<file path="src/rtl/key_debounce.sv">
// key_debounce: synchronizes and debounces NKEYS active-low push-buttons.
// Each key has an independent lane: a two-flop synchronizer, a debounce
// counter that accepts a level change after DB_CYCLES consecutive mismatching
// samples, and registered one-cycle press / release pulses.
//
// Optional feature, macro KEY_DEBOUNCE_REPEAT_EN: when defined, every lane also
// gets an auto-repeat state machine. It emits extra press pulses while a key is
// held and drives held during the repeat phase. When undefined, held is tied to
// 0 and REPEAT_DELAY / REPEAT_RATE are only range-checked.
//
// The release pulse port is named release_pulse because `release` is a
// reserved word in SystemVerilog.
//
// Lane state machine (KEY_DEBOUNCE_REPEAT_EN only):
//   state    | meaning
//   ---------+-------------------------------------------------------------
//   S_IDLE   | key released, or level not yet accepted; no repeat activity
//   S_DELAY  | key accepted; counting REPEAT_DELAY cycles to first repeat
//   S_REPEAT | key still held; press pulse every REPEAT_RATE cycles, held=1

module key_debounce #(
  parameter int NKEYS        = 4,
  parameter int DB_CYCLES    = 16,
  parameter int REPEAT_DELAY = 500,
  parameter int REPEAT_RATE  = 100
) (
  input  logic             clk,
  input  logic             reset_n,
  input  logic [NKEYS-1:0] key_n,
  output logic [NKEYS-1:0] level,
  output logic [NKEYS-1:0] press,
  output logic [NKEYS-1:0] release_pulse,
  output logic [NKEYS-1:0] held
);

  localparam int              DB_W    = $clog2(DB_CYCLES);
  localparam logic [DB_W-1:0] DB_LAST = DB_W'(DB_CYCLES - 1);

  // Reject parameter values the counters cannot represent sensibly.
  if (DB_CYCLES < 2) begin : g_bad_db_cycles
    $error("key_debounce: DB_CYCLES must be at least 2");
  end
  if (REPEAT_DELAY < 2) begin : g_bad_repeat_delay
    $error("key_debounce: REPEAT_DELAY must be at least 2");
  end
  if (REPEAT_RATE < 2) begin : g_bad_repeat_rate
    $error("key_debounce: REPEAT_RATE must be at least 2");
  end

`ifdef KEY_DEBOUNCE_REPEAT_EN
  localparam int RPT_MAX = (REPEAT_DELAY > REPEAT_RATE) ? REPEAT_DELAY : REPEAT_RATE;
  localparam int RPT_W   = $clog2(RPT_MAX);
  localparam logic [RPT_W-1:0] DELAY_LAST = RPT_W'(REPEAT_DELAY - 1);
  localparam logic [RPT_W-1:0] RATE_LAST  = RPT_W'(REPEAT_RATE - 1);

  typedef enum logic [1:0] {
    S_IDLE   = 2'd0,
    S_DELAY  = 2'd1,
    S_REPEAT = 2'd2
  } lane_state_t;
`endif

  for (genvar k = 0; k < NKEYS; k++) begin : g_lane
    logic            sync1;
    logic            sync2;
    logic            level_q;
    logic            press_q;
    logic            release_q;
    logic            held_q;
    logic [DB_W-1:0] db_cnt;
    logic            db_mismatch;
    logic            db_accept;
    logic            db_rise;
    logic            db_fall;

    // An accepted change happens on the edge where the counter is terminal
    // and the synchronized input still disagrees with the current level.
    assign db_mismatch = sync2 ^ level_q;
    assign db_accept   = db_mismatch && (db_cnt == DB_LAST);
    assign db_rise     = db_accept && !level_q;
    assign db_fall     = db_accept && level_q;

    // Two-flop synchronizer; inverts so sync2 is high while pressed.
    always_ff @(posedge clk or negedge reset_n) begin
      if (!reset_n) begin
        sync1 <= 1'b0;
        sync2 <= 1'b0;
      end else begin
        sync1 <= ~key_n[k];
        sync2 <= sync1;
      end
    end

    // Debounce counter: counts consecutive mismatches, toggles level at terminal count.
    always_ff @(posedge clk or negedge reset_n) begin
      if (!reset_n) begin
        db_cnt  <= '0;
        level_q <= 1'b0;
      end else if (!db_mismatch) begin
        db_cnt <= '0;
      end else if (db_accept) begin
        db_cnt  <= '0;
        level_q <= ~level_q;
      end else begin
        db_cnt <= db_cnt + 1'b1;
      end
    end

`ifdef KEY_DEBOUNCE_REPEAT_EN
    lane_state_t      state;
    logic [RPT_W-1:0] rpt_cnt;

    // Lane FSM with registered press/release/held; a fall overrides any repeat.
    always_ff @(posedge clk or negedge reset_n) begin
      if (!reset_n) begin
        state     <= S_IDLE;
        rpt_cnt   <= '0;
        press_q   <= 1'b0;
        release_q <= 1'b0;
        held_q    <= 1'b0;
      end else begin
        press_q   <= db_rise;
        release_q <= db_fall;
        if (db_fall) begin
          state   <= S_IDLE;
          rpt_cnt <= '0;
          held_q  <= 1'b0;
        end else begin
          case (state)
            S_IDLE: begin
              held_q <= 1'b0;
              if (db_rise) begin
                state   <= S_DELAY;
                rpt_cnt <= '0;
              end
            end
            S_DELAY: begin
              if (rpt_cnt == DELAY_LAST) begin
                press_q <= 1'b1;
                rpt_cnt <= '0;
                state   <= S_REPEAT;
                held_q  <= 1'b1;
              end else begin
                rpt_cnt <= rpt_cnt + 1'b1;
              end
            end
            S_REPEAT: begin
              if (rpt_cnt == RATE_LAST) begin
                press_q <= 1'b1;
                rpt_cnt <= '0;
              end else begin
                rpt_cnt <= rpt_cnt + 1'b1;
              end
            end
            default: begin
              state   <= S_IDLE;
              rpt_cnt <= '0;
              held_q  <= 1'b0;
            end
          endcase
        end
      end
    end
`else
    // Single press pulse per accepted press, single release pulse per release.
    always_ff @(posedge clk or negedge reset_n) begin
      if (!reset_n) begin
        press_q   <= 1'b0;
        release_q <= 1'b0;
      end else begin
        press_q   <= db_rise;
        release_q <= db_fall;
      end
    end

    assign held_q = 1'b0;
`endif

    assign level[k]         = level_q;
    assign press[k]         = press_q;
    assign release_pulse[k] = release_q;
    assign held[k]          = held_q;
  end

endmodule

</file>
<file path="config.mk">
export PLATFORM = ihp-sg13g2
export DESIGN_NAME = key_debounce
export DESIGN_NICKNAME = d
export VERILOG_FILES = /design/src/rtl/key_debounce.sv
export SDC_FILE = /design/constraint.sdc
export NUM_CORES = 1
export LEC_CHECK = 0
export BUFFER_PORTS_ARGS = -buffer_cell sg13g2_buf_2
export CORE_MARGIN = 25
export CORE_UTILIZATION = 56
export DETAILED_ROUTE_END_ITERATION = 6
export GPL_TIMING_DRIVEN = 0
export HOLD_SLACK_MARGIN = 0.03
export PLACE_DENSITY = 0.91
export SLEW_MARGIN = 5
export SYNTH_ARGS = -nofsm -noshare
export SYNTH_HDL_FRONTEND = slang
export SYNTH_SLANG_ARGS = --single-unit
</file>
<file path="constraint.sdc">
create_clock -name clk -period 1.3 [get_ports clk]
set_clock_uncertainty 0.1 [all_clocks]
set_input_delay 0.13 -clock clk [delete_from_list [all_inputs] [get_ports clk]]
set_output_delay 0.13 -clock clk [all_outputs]
set_load 0.02 [all_outputs]
</file>
Yosys cells after proc, flatten, opt, wreduce, memory -nomap -nowiden:

Cells that the tools add are included.

* register bits after elaboration: 36
* logic and storage cells: 72

* bitwise logic cells: 12
* $add $sub $neg: 4
* equality and inequality tests: 4
* muxes and demuxes: 8
* reduce and logical (&&, ||, !) cells: 20

Operators by type and width (number)
* two-way mux 4 bit: 8
* adder 4 x 1 -> 4 bit, second input constant: 4
* == test 4 bit, second input constant: 4
* logical AND 1 bit: 12
* NOT 1 bit: 8
* AND reduction 2 bit: 4
* logical NOT 1 bit: 4
* bitwise XOR 1 bit: 4

Depth between registers and ports, before layout:

Gate-level depths: netlist (run 1).

* depth in word-level cells: 4
* mapped depth: 3
* gate-level depth less buffers: 3

Worst setup path before layout (run 1):

Ideal clock, no wire load.

* path type: register to register
* from: reg g_lane[1].db_cnt[0]
* to: reg g_lane[1].level_q
* required time: 1.065 ns
* slack: 0.549 ns
* clock period less this slack: 0.751 ns
* arrival: 0.516 ns
* cell stages (with the launch flop): 3
* buffers on the path: 0
* cells stage by stage: dfrbpq_1 -> nand4_1 -> o21ai_1

* longest elaborated chain between the ends: 3

RTL lines
* start: declaration: line 70 `logic [DB_W-1:0] db_cnt;`
* start signal: assignment: line 105 `db_cnt <= db_cnt + 1'b1;`
* == test 4 bit: line 79 `assign db_accept = db_mismatch && (db_cnt == DB_LAST);`
* logical AND 1 bit: line 79
* AND reduction 2 bit (no source line)
* end signal: assignment: line 103 `level_q <= ~level_q;`
* end: declaration: line 66 `logic level_q;`

Every way passes these cells.
A chain may end at the register's enable or synchronous reset.

Worst setup path in the final report (run 1):

Same ends and word-level chain as after synthesis.

==> results of run 1 <==
## power groups by stage
stage	clock (mW)	combinational (mW)	sequential, mW
floorplan	0	0.0392	1.57
global placement	0	0.0587	1.57
detailed placement	0	0.0683	1.57
CTS	0.375	0.0761	1.55
global route	0.421	0.0852	1.55
finish	0.363	0.0755	1.55
## metrics by stage
stage,setup slack [ns],instance area (um^2)
2_1_floorplan,0.549,2560
3_3_place_gp,0.442,2710
3_5_place_dp,0.161,2760
5_1_grt,0.347,2920
6_report,0.412,2920
4_1_cts,0.390,2920
## final timing paths
kind                                        to  depth (start not counted)           startpoint  slack, ns
min                            g_lane[0].sync2                          0      g_lane[0].sync1        0.1
min in group asynchronous  g_lane[3].release_q                          2              reset_n       0.13
max                          g_lane[1].level_q                          2  g_lane[1].db_cnt[0]       0.41
max reg2reg                  g_lane[1].level_q                          2  g_lane[1].db_cnt[0]       0.41
max in group asynchronous  g_lane[2].db_cnt[3]                          4              reset_n       0.43
min reg2reg                    g_lane[0].sync2                          0      g_lane[0].sync1        0.1
## logic make-up after synthesis
group / synth area share [%]
other cells: 0.286
buf+inv: 7.15
simple gates: 12.0
xor+xnor: 7.44
flops: 69.5
compound gates: 3.58
## metal layers
layer   routed length [um]  up-vias  global-route usage (%)
Metal1                   -      494                       -
Metal2                1880      356                    9.80
Metal3                1470        0                    5.34
Metal4                   0        0                       0
Metal5                   0        -                       0
## cell type report
class | count | share of cell area, %
flip-flops and latches | 36 | 60.3
multi-input cells | 60 | 20.0
repair buffers | 27 | 9.00
plain buffers | 16 | 3.97
clock buffers | 9 | 2.79
inverters | 12 | 2.23
tie cells | 4 | 0.993
clock inverters | 4 | 0.744
## state kept, by name, indices dropped and copies added, names as in the netlist
signal and count:
g_lane.release_q 4, g_lane.sync1 4, g_lane.level_q 4, g_lane.sync2 4, g_lane.press_q 4, g_lane.db_cnt 16
## critical path, cell delays in order, from the launching register on
cell and delay, ns:
dfrbpq_1 0.24, nand4_1 0.27, o21ai_1 0.14
## cell usage after synthesis (all sizes together)
master,instances
nand3,1
xor2,5
nor3,11
dfrbpq,36
nand4,4
o21ai,7
nand2,8
tielo,1
buf,16
a21oi,3
xnor2,8
nor2,13
inv,12
==> results.ini, run 1 <==
[status]
status = complete, no violations

[cells_and_area]
seq_area_um2 = 1760
final_cell_mix = 36 x dfrbpq_1, 26 x buf_2, 22 x buf_1, 16 x inv_1, 13 x nor2_1
utilization_pct = 68.2
final_layout_size_suffix_gt1_share_pct = 15.5
antennaDiodeCount = 0
finalNonFillerCells = 168
layout.nets = 172
area_growth_pct = 15.3
layout_commonest_cell = dfrbpq_1
multi_input_comb_area_um2 = 584
fillCellCount = 200

[placed_design]
dp.cells = 151
io_buffers = 17
gp_congestion = 0.509
dp_hpwl_um = 2640

[routing]
drtIter0Drc = 44
wl_per_cell_um = 19.9
drcViolationCount = 0
vias = 850
wl_um = 3350
antenna_violating_nets_post_route = 0
vias_per_cell = 5.06
firstDrtPassIters = 4

[clock_network]
clk_pin_slew_worst_paths_ns = 0.05
numCtsBuffers = 9
cts_max_path_buffers = 2
holdBufCountCts = 4
post_cts_resized = 0
cts_tree = built
cts.sinks = 36
clock_latency_ns = 0.22
htreeDepth = 3
clock-root-buffer = buf_2
cts_setup_buffers = 0

[timing]
hold_viol_final = 0
tightest_slew_ns = 0.267
min_period_over_period_pct = 68.3
drv_fanout = 0
post-route-min-period_ns = 0.888
final.setup.tns_ns = 0
whs_ns = 0.0952
fmax_mhz = 1130
setup_viol = 0
slew_headroom_pct = 89.3
drv_slew = 0
rsz0062_at_grt = false

[logic_synthesis]
synth_area_um2 = 2540
syn_area_per_cell_um2 = 20.3
yosysTopAreaCellShare_pct = 69.5
ys.warnings.count = 1
synthDistinctLibCells = 13
synth_area_leaders = dfrbpq_1 70%, buf_1 4.6%, xnor2_1 4.6%
yosysTopAreaCell = dfrbpq_1
ys_seq_area_share_pct = 69.5
ys_ff_latch = 36
postSynthCellCount = 125

[worst_setup_path]
worst_setup_path_start_kind = flop
end_kind = flop
cp_max_fo = 5
arrival_ns = 0.87
crit_required_ns = 1.29
path_class = reg -> reg

[power]
ir_worst_vdd_v = 0.00502
p_sw_uw = 283
p_leak_nw = 101
finalPower_mw = 1.99
clkPwrFrac_pct = 18.2
switching_share_pct = 14.2
seqPwrFrac_pct = 78.0
p_int_mw = 1.71
combPwrFrac_pct = 3.8
power.density_nw_per_um2 = 681

[global_routing]
grt_max_degree = 9
grt-ovfl-total = 0
grt_pass1_vias = 876
grt_pass1_wl_um = 5350
grt_usage_pct = 3.65
antenna_found_initial = 0

[floorplanning]
dieArea_um2 = 13800
coreArea_um2 = 4290
taps = 0
floorplan.initialDensity_pct = 59.2
ios = 22
die_w_um = 117
rows = 17
dieHeight_um = 117

[min_path]
hp-class = reg -> reg

[flow_run]
cap_violations = 0

Power figures use the tool's default switching activity.
==> inputs of run 2 (changes only) <==
- CORE_UTILIZATION: 56 -> 49
- PLACE_DENSITY: 0.91 -> 0.85
- clock period: 1.3 -> 0.8 ns (I/O delays scaled with it)
==> results.ini, run 2 (same netlist as run 1, synthesis figures left out) <==
[routing]
antenna_violating_nets_post_route = 0  ; unchanged
vias = 997  ; was 850
vias_per_cell = 5.51  ; was 5.06
drcViolationCount = 0  ; unchanged
wl_um = 4010  ; was 3350 um
wl_per_cell_um = 22.2  ; was 19.9 um
firstDrtPassIters = 4  ; unchanged
drtIter0Drc = 76  ; was 44

[worst_setup_path]
end_kind = flop  ; unchanged
crit_buf_inv = 1  ; was 0
arrival_ns = 0.78  ; was 0.87 ns
crit_family = flip-flops  ; was simple AND/OR/NAND/NOR gates
worst_setup_path_start_kind = flop  ; unchanged
crit_required_ns = 0.79  ; was 1.29 ns
path_class = reg -> reg  ; unchanged
path_cells = buf_1 > nand2_1 > xor2_1 > nor2_1  ; was nand4_1 > o21ai_1
slowest_stage = dfrbpq_2  ; was nand4_1
cp_max_fo = 3  ; was 5
critPathMaxStageDelay_ns = 0.20  ; was 0.27 ns

[placed_design]
io_buffers = 17  ; unchanged
place_ws_ns = -0.314  ; was 0.161 ns
dp.cells = 150  ; was 151
dp_hpwl_um = 2650  ; was 2640 um
gp_congestion = 0.471  ; was 0.509

[clock_network]
htreeDepth = 3  ; unchanged
numCtsBuffers = 9  ; unchanged
clock_latency_ns = 0.21  ; was 0.22 ns
cts_max_path_buffers = 2  ; unchanged
cts.sinks = 36  ; unchanged
clk_pin_slew_worst_paths_ns = 0.04  ; was 0.05 ns
cts_tree = built  ; unchanged
clock-root-buffer = buf_4  ; was buf_2

[power]
switching_share_pct = 14.6  ; was 14.2%
combPwrFrac_pct = 4.0  ; was 3.8%
seqPwrFrac_pct = 72.5  ; was 78.0%
p_int_mw = 3.00  ; was 1.71 mW
p_sw_uw = 512  ; was 283 uW
ir_worst_vdd_v = 0.0118  ; was 0.00502 V
p_leak_nw = 124  ; was 101 nW
power.density_nw_per_um2 = 1090  ; was 681 nW/um^2
clkPwrFrac_pct = 23.4  ; was 18.2%

[status]
status = complete, no violations  ; unchanged

[floorplanning]
die_w_um = 122  ; was 117 um
rows = 18  ; was 17
dieArea_um2 = 14900  ; was 13800 um^2
taps = 0  ; unchanged
floorplan.initialDensity_pct = 52.5  ; was 59.2%
ios = 22  ; unchanged
dieHeight_um = 122  ; was 117 um
coreArea_um2 = 4830  ; was 4290 um^2

[global_routing]
grt_pass1_wl_um = 5980  ; was 5350 um
antenna_found_initial = 0  ; unchanged
grt_usage_pct = 3.83  ; was 3.65%
grt-ovfl-total = 0  ; unchanged
grt_pass1_vias = 979  ; was 876
grt_max_degree = 9  ; unchanged

[timing]
hold_viol_final = 0  ; unchanged
slew_headroom_pct = 91.0  ; was 89.3%
min_period_over_period_pct = 98.3  ; was 68.3%
drv_fanout = 0  ; unchanged
tightest_slew_ns = 0.225  ; was 0.267 ns
setup_viol = 0  ; unchanged
post-route-min-period_ns = 0.787  ; was 0.888 ns
fmax_mhz = 1270  ; was 1130 MHz
finalWorstSetupSlack_ns = 0.0134  ; was 0.412 ns
rsz0062_at_grt = true  ; was false
drv_slew = 0  ; unchanged

[cells_and_area]
finalNonFillerCells = 181  ; was 168
utilization_pct = 66.7  ; was 68.2%
fillCellCount = 219  ; was 200
final_layout_size_suffix_gt1_share_pct = 33.1  ; was 15.5%
largest_reg_flops = 16  ; unchanged
antennaDiodeCount = 0  ; unchanged
layout.nets = 185  ; was 172
final_cell_mix = 26 x buf_1, 20 x buf_2, 19 x dfrbpq_2, 17 x dfrbpq_1, 16 x inv_1  ; was 36 x dfrbpq_1, 26 x buf_2, 22 x buf_1, 16 x inv_1, 13 x nor2_1
top_register = g_lane.db_cnt  ; unchanged
layout_commonest_cell = buf_1  ; was dfrbpq_1
area_growth_pct = 27.0  ; was 15.3%

[min_path]
hp-class = reg -> reg  ; unchanged

[flow_run]
cap_violations = 0  ; unchanged

run 2: cell types whose count changed in the layout (fill, tap and decap cells not counted):
| cell | before | now |
|---|---|---|
| nor3_1 | 11 | 5 |
| buf_8 | 0 | 3 |
| dfrbpq_1 | 36 | 17 |
| buf_1 | 22 | 26 |
| nor3_2 | 0 | 6 |
| buf_4 | 0 | 12 |
| buf_2 | 26 | 20 |
| dfrbpq_2 | 0 | 19 |
run 2: worst paths after layout:
path | end | cells after the start | start | slack, ns
worst max-delay path | g_lane[1].db_cnt[2] | 4 | g_lane[1].db_cnt[0] | 0.01
worst min-delay path | g_lane[2].sync2 | 0 | g_lane[2].sync1 | 0.09
worst max register to register | g_lane[1].db_cnt[2] | 4 | g_lane[1].db_cnt[0] | 0.01
worst min register to register | g_lane[2].sync2 | 0 | g_lane[2].sync1 | 0.09
max in group asynchronous | g_lane[0].db_cnt[3] | 4 | reset_n | 0.08
min in group asynchronous | g_lane[3].press_q | 2 | reset_n | 0.16
run 2: power by group through the flow:
stage / clock network (mW) / registers (mW) / logic (mW)
after global placement: 0 / 2.55 / 0.0963
after global routing: 0.917 / 2.55 / 0.159
after CTS: 0.838 / 2.53 / 0.123
after floorplan: 0 / 2.55 / 0.0636
after detailed placement: 0 / 2.56 / 0.109
final: 0.822 / 2.55 / 0.142
run 2: what timing repair did:
action	CTS	global route
hold buffers	4	0
setup buffers	4	10
setup endpoints to repair	27	18
resized for setup	6	27
pin swaps	2	3
endpoints found under the hold margin	4	0
run 2: metrics by stage:
| step | hold slack [ns] | TNS (ns) | power [mW] | area (um^2) |
|---|---|---|---|---|
| 3_5_place_dp | 0.0845 | -4.30 | 2.67 | 2750 |
| 2_1_floorplan | 0.0308 | 0 | 2.61 | 2560 |
| 5_1_grt | 0.0996 | -0.224 | 3.63 | 3220 |
| 6_report | 0.0950 | 0 | 3.51 | 3220 |
| 4_1_cts | 0.0950 | 0 | 3.49 | 3030 |
| 3_3_place_gp | 0.0839 | -0.516 | 2.65 | 2710 |
run 2: cell type report:
class                   instances  area [um^2]  area share [%]
clock inverters                 4         21.8           0.676
tie cells                       4         29.0           0.901
repair buffers                 40          428            13.3
plain buffers                  16          122            3.77
inverters                      12         65.3            2.03
clock buffers                   9          131            4.05
multi-input cells              60          628            19.5
flip-flops and latches         36         1800            55.8
run 2: layer usage:
layer / track usage [%] / routed length (um) / up-vias / share of wire [%]
Metal1: - / - / 520 / -
Metal4: 0 / 89 / 0 / 2.2
Metal5: 0 / 0 / - / 0
Metal3: 5.14 / 1510 / 22 / 38
Metal2: 10.9 / 2420 / 455 / 60
==> inputs of run 3 (changes only) <==
- ABC_AREA: not set -> 1
- CORE_UTILIZATION: 49 -> 50
- PLACE_DENSITY: 0.85 -> 0.86
- SETUP_SLACK_MARGIN: not set -> 0.4
==> results.ini, run 3 <==
[status]
status = finished, violations left  ; was complete, no violations
violations = negative hold slack

[power]
power.density_nw_per_um2 = 959  ; was 1090 nW/um^2
p_leak_nw = 108  ; was 124 nW
ir_worst_vdd_v = 0.00993  ; was 0.0118 V

[logic_synthesis]
ys.warnings.count = 1  ; unchanged
synthFlopType = dfrbpq_1  ; unchanged
synth_area_um2 = 2650  ; was 2540 um^2
synthDistinctLibCells = 12  ; was 13
synth_area_leaders = dfrbpq_1 67%, nor3_1 5.5%, buf_1 4.4%  ; was dfrbpq_1 70%, buf_1 4.6%, xnor2_1 4.6%
yosysTopAreaCellShare_pct = 66.6  ; was 69.5%
syn_area_per_cell_um2 = 18.3  ; was 20.3 um^2
synth.most_common_cell = dfrbpq_1  ; unchanged
synth_common_cells = 36 x dfrbpq_1, 20 x inv_1, 16 x buf_1, 16 x nand2_1, 16 x nor3_1  ; was 36 x dfrbpq_1, 16 x buf_1, 13 x nor2_1
ys_ff_latch = 36  ; unchanged
postSynthCellCount = 145  ; was 125
yosysTopAreaCell = dfrbpq_1  ; unchanged
ys_seq_area_share_pct = 66.6  ; was 69.5%

[floorplanning]
dieArea_um2 = 15100  ; was 14900 um^2
ios = 22  ; unchanged
dieHeight_um = 123  ; was 122 um
coreArea_um2 = 4900  ; was 4830 um^2
rows = 18  ; unchanged
taps = 0  ; unchanged
floorplan.initialDensity_pct = 54.1  ; was 52.5%
die_w_um = 123  ; was 122 um

[cells_and_area]
antennaDiodeCount = 0  ; unchanged
final_cell_mix = 41 x buf_1, 24 x buf_2, 21 x inv_1, 18 x dfrbpq_2, 18 x dfrbpq_1  ; was 26 x buf_1, 20 x buf_2, 19 x dfrbpq_2, 17 x dfrbpq_1, 16 x inv_1
top_register = g_lane.db_cnt  ; unchanged
layout.nets = 227  ; was 185
layout_commonest_cell = buf_1  ; unchanged
final_layout_size_suffix_gt1_share_pct = 46.9  ; was 33.1%
fillCellCount = 178  ; was 219
largest_reg_flops = 16  ; unchanged
area_growth_pct = 42.2  ; was 27.0%
design_area_um2 = 3770  ; was 3220 um^2

[placed_design]
dp_hpwl_um = 2900  ; was 2650 um
gp_congestion = 0.474  ; was 0.471
dpl-instance-area_um2 = 2900  ; was 2750 um^2
io_buffers = 17  ; unchanged

[global_routing]
grt-ovfl-total = 0  ; unchanged
grt_pass1_wl_um = 7510  ; was 5980 um
grt_usage_pct = 4.44  ; was 3.83%
grt_pass1_vias = 1148  ; was 979
grt_max_degree = 9  ; unchanged
antenna_found_initial = 0  ; unchanged

[timing]
setup_viol = 0  ; unchanged
slew_headroom_pct = 91.6  ; was 91.0%
drv_fanout = 0  ; unchanged
tightest_slew_ns = 0.210  ; was 0.225 ns
post-route-min-period_ns = 0.797  ; was 0.787 ns
fmax_mhz = 1250  ; was 1270 MHz
drv_slew = 0  ; unchanged
hold_viol_final = 4  ; was 0
rsz0062_at_grt = true  ; unchanged
whs_ns = -0.141  ; was 0.0950 ns
min_period_over_period_pct = 99.7  ; was 98.3%

[min_path]
hp-class = in -> reg  ; was reg -> reg

[worst_setup_path]
critPathMaxStageDelay_ns = 0.21  ; was 0.20 ns
crit_path_frequent_cell = nand2_2
arrival_ns = 0.78  ; about the same
worst_setup_path_start_kind = flop  ; unchanged
path_class = reg -> reg  ; unchanged
crit_family = simple AND/OR/NAND/NOR gates  ; was flip-flops
crit_required_ns = 0.78  ; was 0.79 ns
path_cells = nand2_2 > nor2b_2 > nand2_2 > nor3_2  ; was buf_1 > nand2_1 > xor2_1 > nor2_1
slowest_stage = dfrbpq_2  ; unchanged
cp_max_fo = 4  ; was 3
end_kind = flop  ; unchanged
crit_buf_inv = 0  ; was 1

[routing]
drtIter0Drc = 68  ; was 76
wl_um = 5100  ; was 4010 um
antenna_violating_nets_post_route = 0  ; unchanged
vias = 1179  ; was 997
wl_per_cell_um = 22.6  ; was 22.2 um
vias_per_cell = 5.22  ; was 5.51
firstDrtPassIters = 4  ; unchanged
drcViolationCount = 0  ; unchanged

[clock_network]
numCtsBuffers = 9  ; unchanged
clk_pin_slew_worst_paths_ns = 0.05  ; was 0.04 ns
clock-root-buffer = buf_4  ; unchanged
cts_max_path_buffers = 2  ; unchanged
htreeDepth = 3  ; unchanged
cts_tree = built  ; unchanged
clock_latency_ns = 0.22  ; was 0.21 ns
cts.sinks = 36  ; unchanged

[flow_run]
cap_violations = 0  ; unchanged

[run 3: cell types whose count changed in the layout (fill, tap and decap cells not counted), moves of 5 or more]
cell,delta
buf_1,+15
nand2_2,+15
buf_8,+12
nor3_2,+8
nand3_1,+7
o21ai_1,-7
inv_1,+5
xor2_1,-5
[run 3: layout make-up]
| class | instances | area, um^2 | area share, % |
|---|---|---|---|
| flip-flops and latches | 36 | 1800 | 47.7 |
| plain buffers | 16 | 152 | 4.05 |
| inverters | 20 | 114 | 3.03 |
| multi-input cells | 72 | 791 | 21.0 |
| repair buffers | 62 | 709 | 18.8 |
| tie cells | 4 | 29.0 | 0.771 |
| clock buffers | 12 | 152 | 4.05 |
| clock inverters | 4 | 21.8 | 0.578 |
[run 3: cell families after synthesis]
logic type	Yosys count	share of synthesized area, %
and+or+nand+nor	68	22.5
other	1	0.274
DFF	36	66.6
xor gates and xnor gates	4	2.19
buffers and inverters	36	8.49
[run 3: per-stage QoR]
step | power (mW) | setup WS [ns] | util [%] | cells | TNS [ns]
floorplan | 2.60 | 0.126 | - | 148 | 0
global placement | 2.63 | -0.0230 | 58.4 | 165 | -0.645
CTS | 3.60 | 0.0237 | 72.6 | 208 | 0
detailed placement | 2.65 | -0.0662 | 59.2 | 170 | -1.04
finish | 3.61 | 0.00266 | 76.9 | 226 | 0
global route | 3.74 | -0.0429 | 76.9 | 226 | -0.263
[run 3: routing by layer]
metal   track usage, %  vias to the layer above  wire [um]
Metal5               0                        -          0
Metal4           0.209                        0        203
Metal3            6.01                       32       1930
Metal2            12.3                      534       2970
Metal1               -                      613          -
[run 3: timing repair]
action | CTS | global route
pin swaps | 6 | 7
setup buffers | 22 | 18
hold endpoints to repair | 4 | 4
setup endpoints to repair | 72 | 42
resized for setup | 47 | 17
[run 3: path summary, 6_finish.rpt]
path,to,cells after the start,startpoint,slack (ns)
min reg2reg,g_lane[0].sync2,0,g_lane[0].sync1,0.10
max in group asynchronous,g_lane[2].db_cnt[2],3,reset_n,0.40
min in group asynchronous,g_lane[2].press_q,2,reset_n,0.08
max reg2reg,g_lane[1].press_q,4,g_lane[1].db_cnt[0],0.003
max,g_lane[1].press_q,4,g_lane[1].db_cnt[0],0.003
min,g_lane[3].sync1,2,key_n[3],-0.14
[run 3: where the power goes]
| part | internal, mW | switching, mW | total, mW |
|---|---|---|---|
| Clock | 0.469 | 0.438 | 0.907 |
| Sequential | 2.50 | 0.0303 | 2.53 |
| Combinational | 0.0812 | 0.0964 | 0.178 |
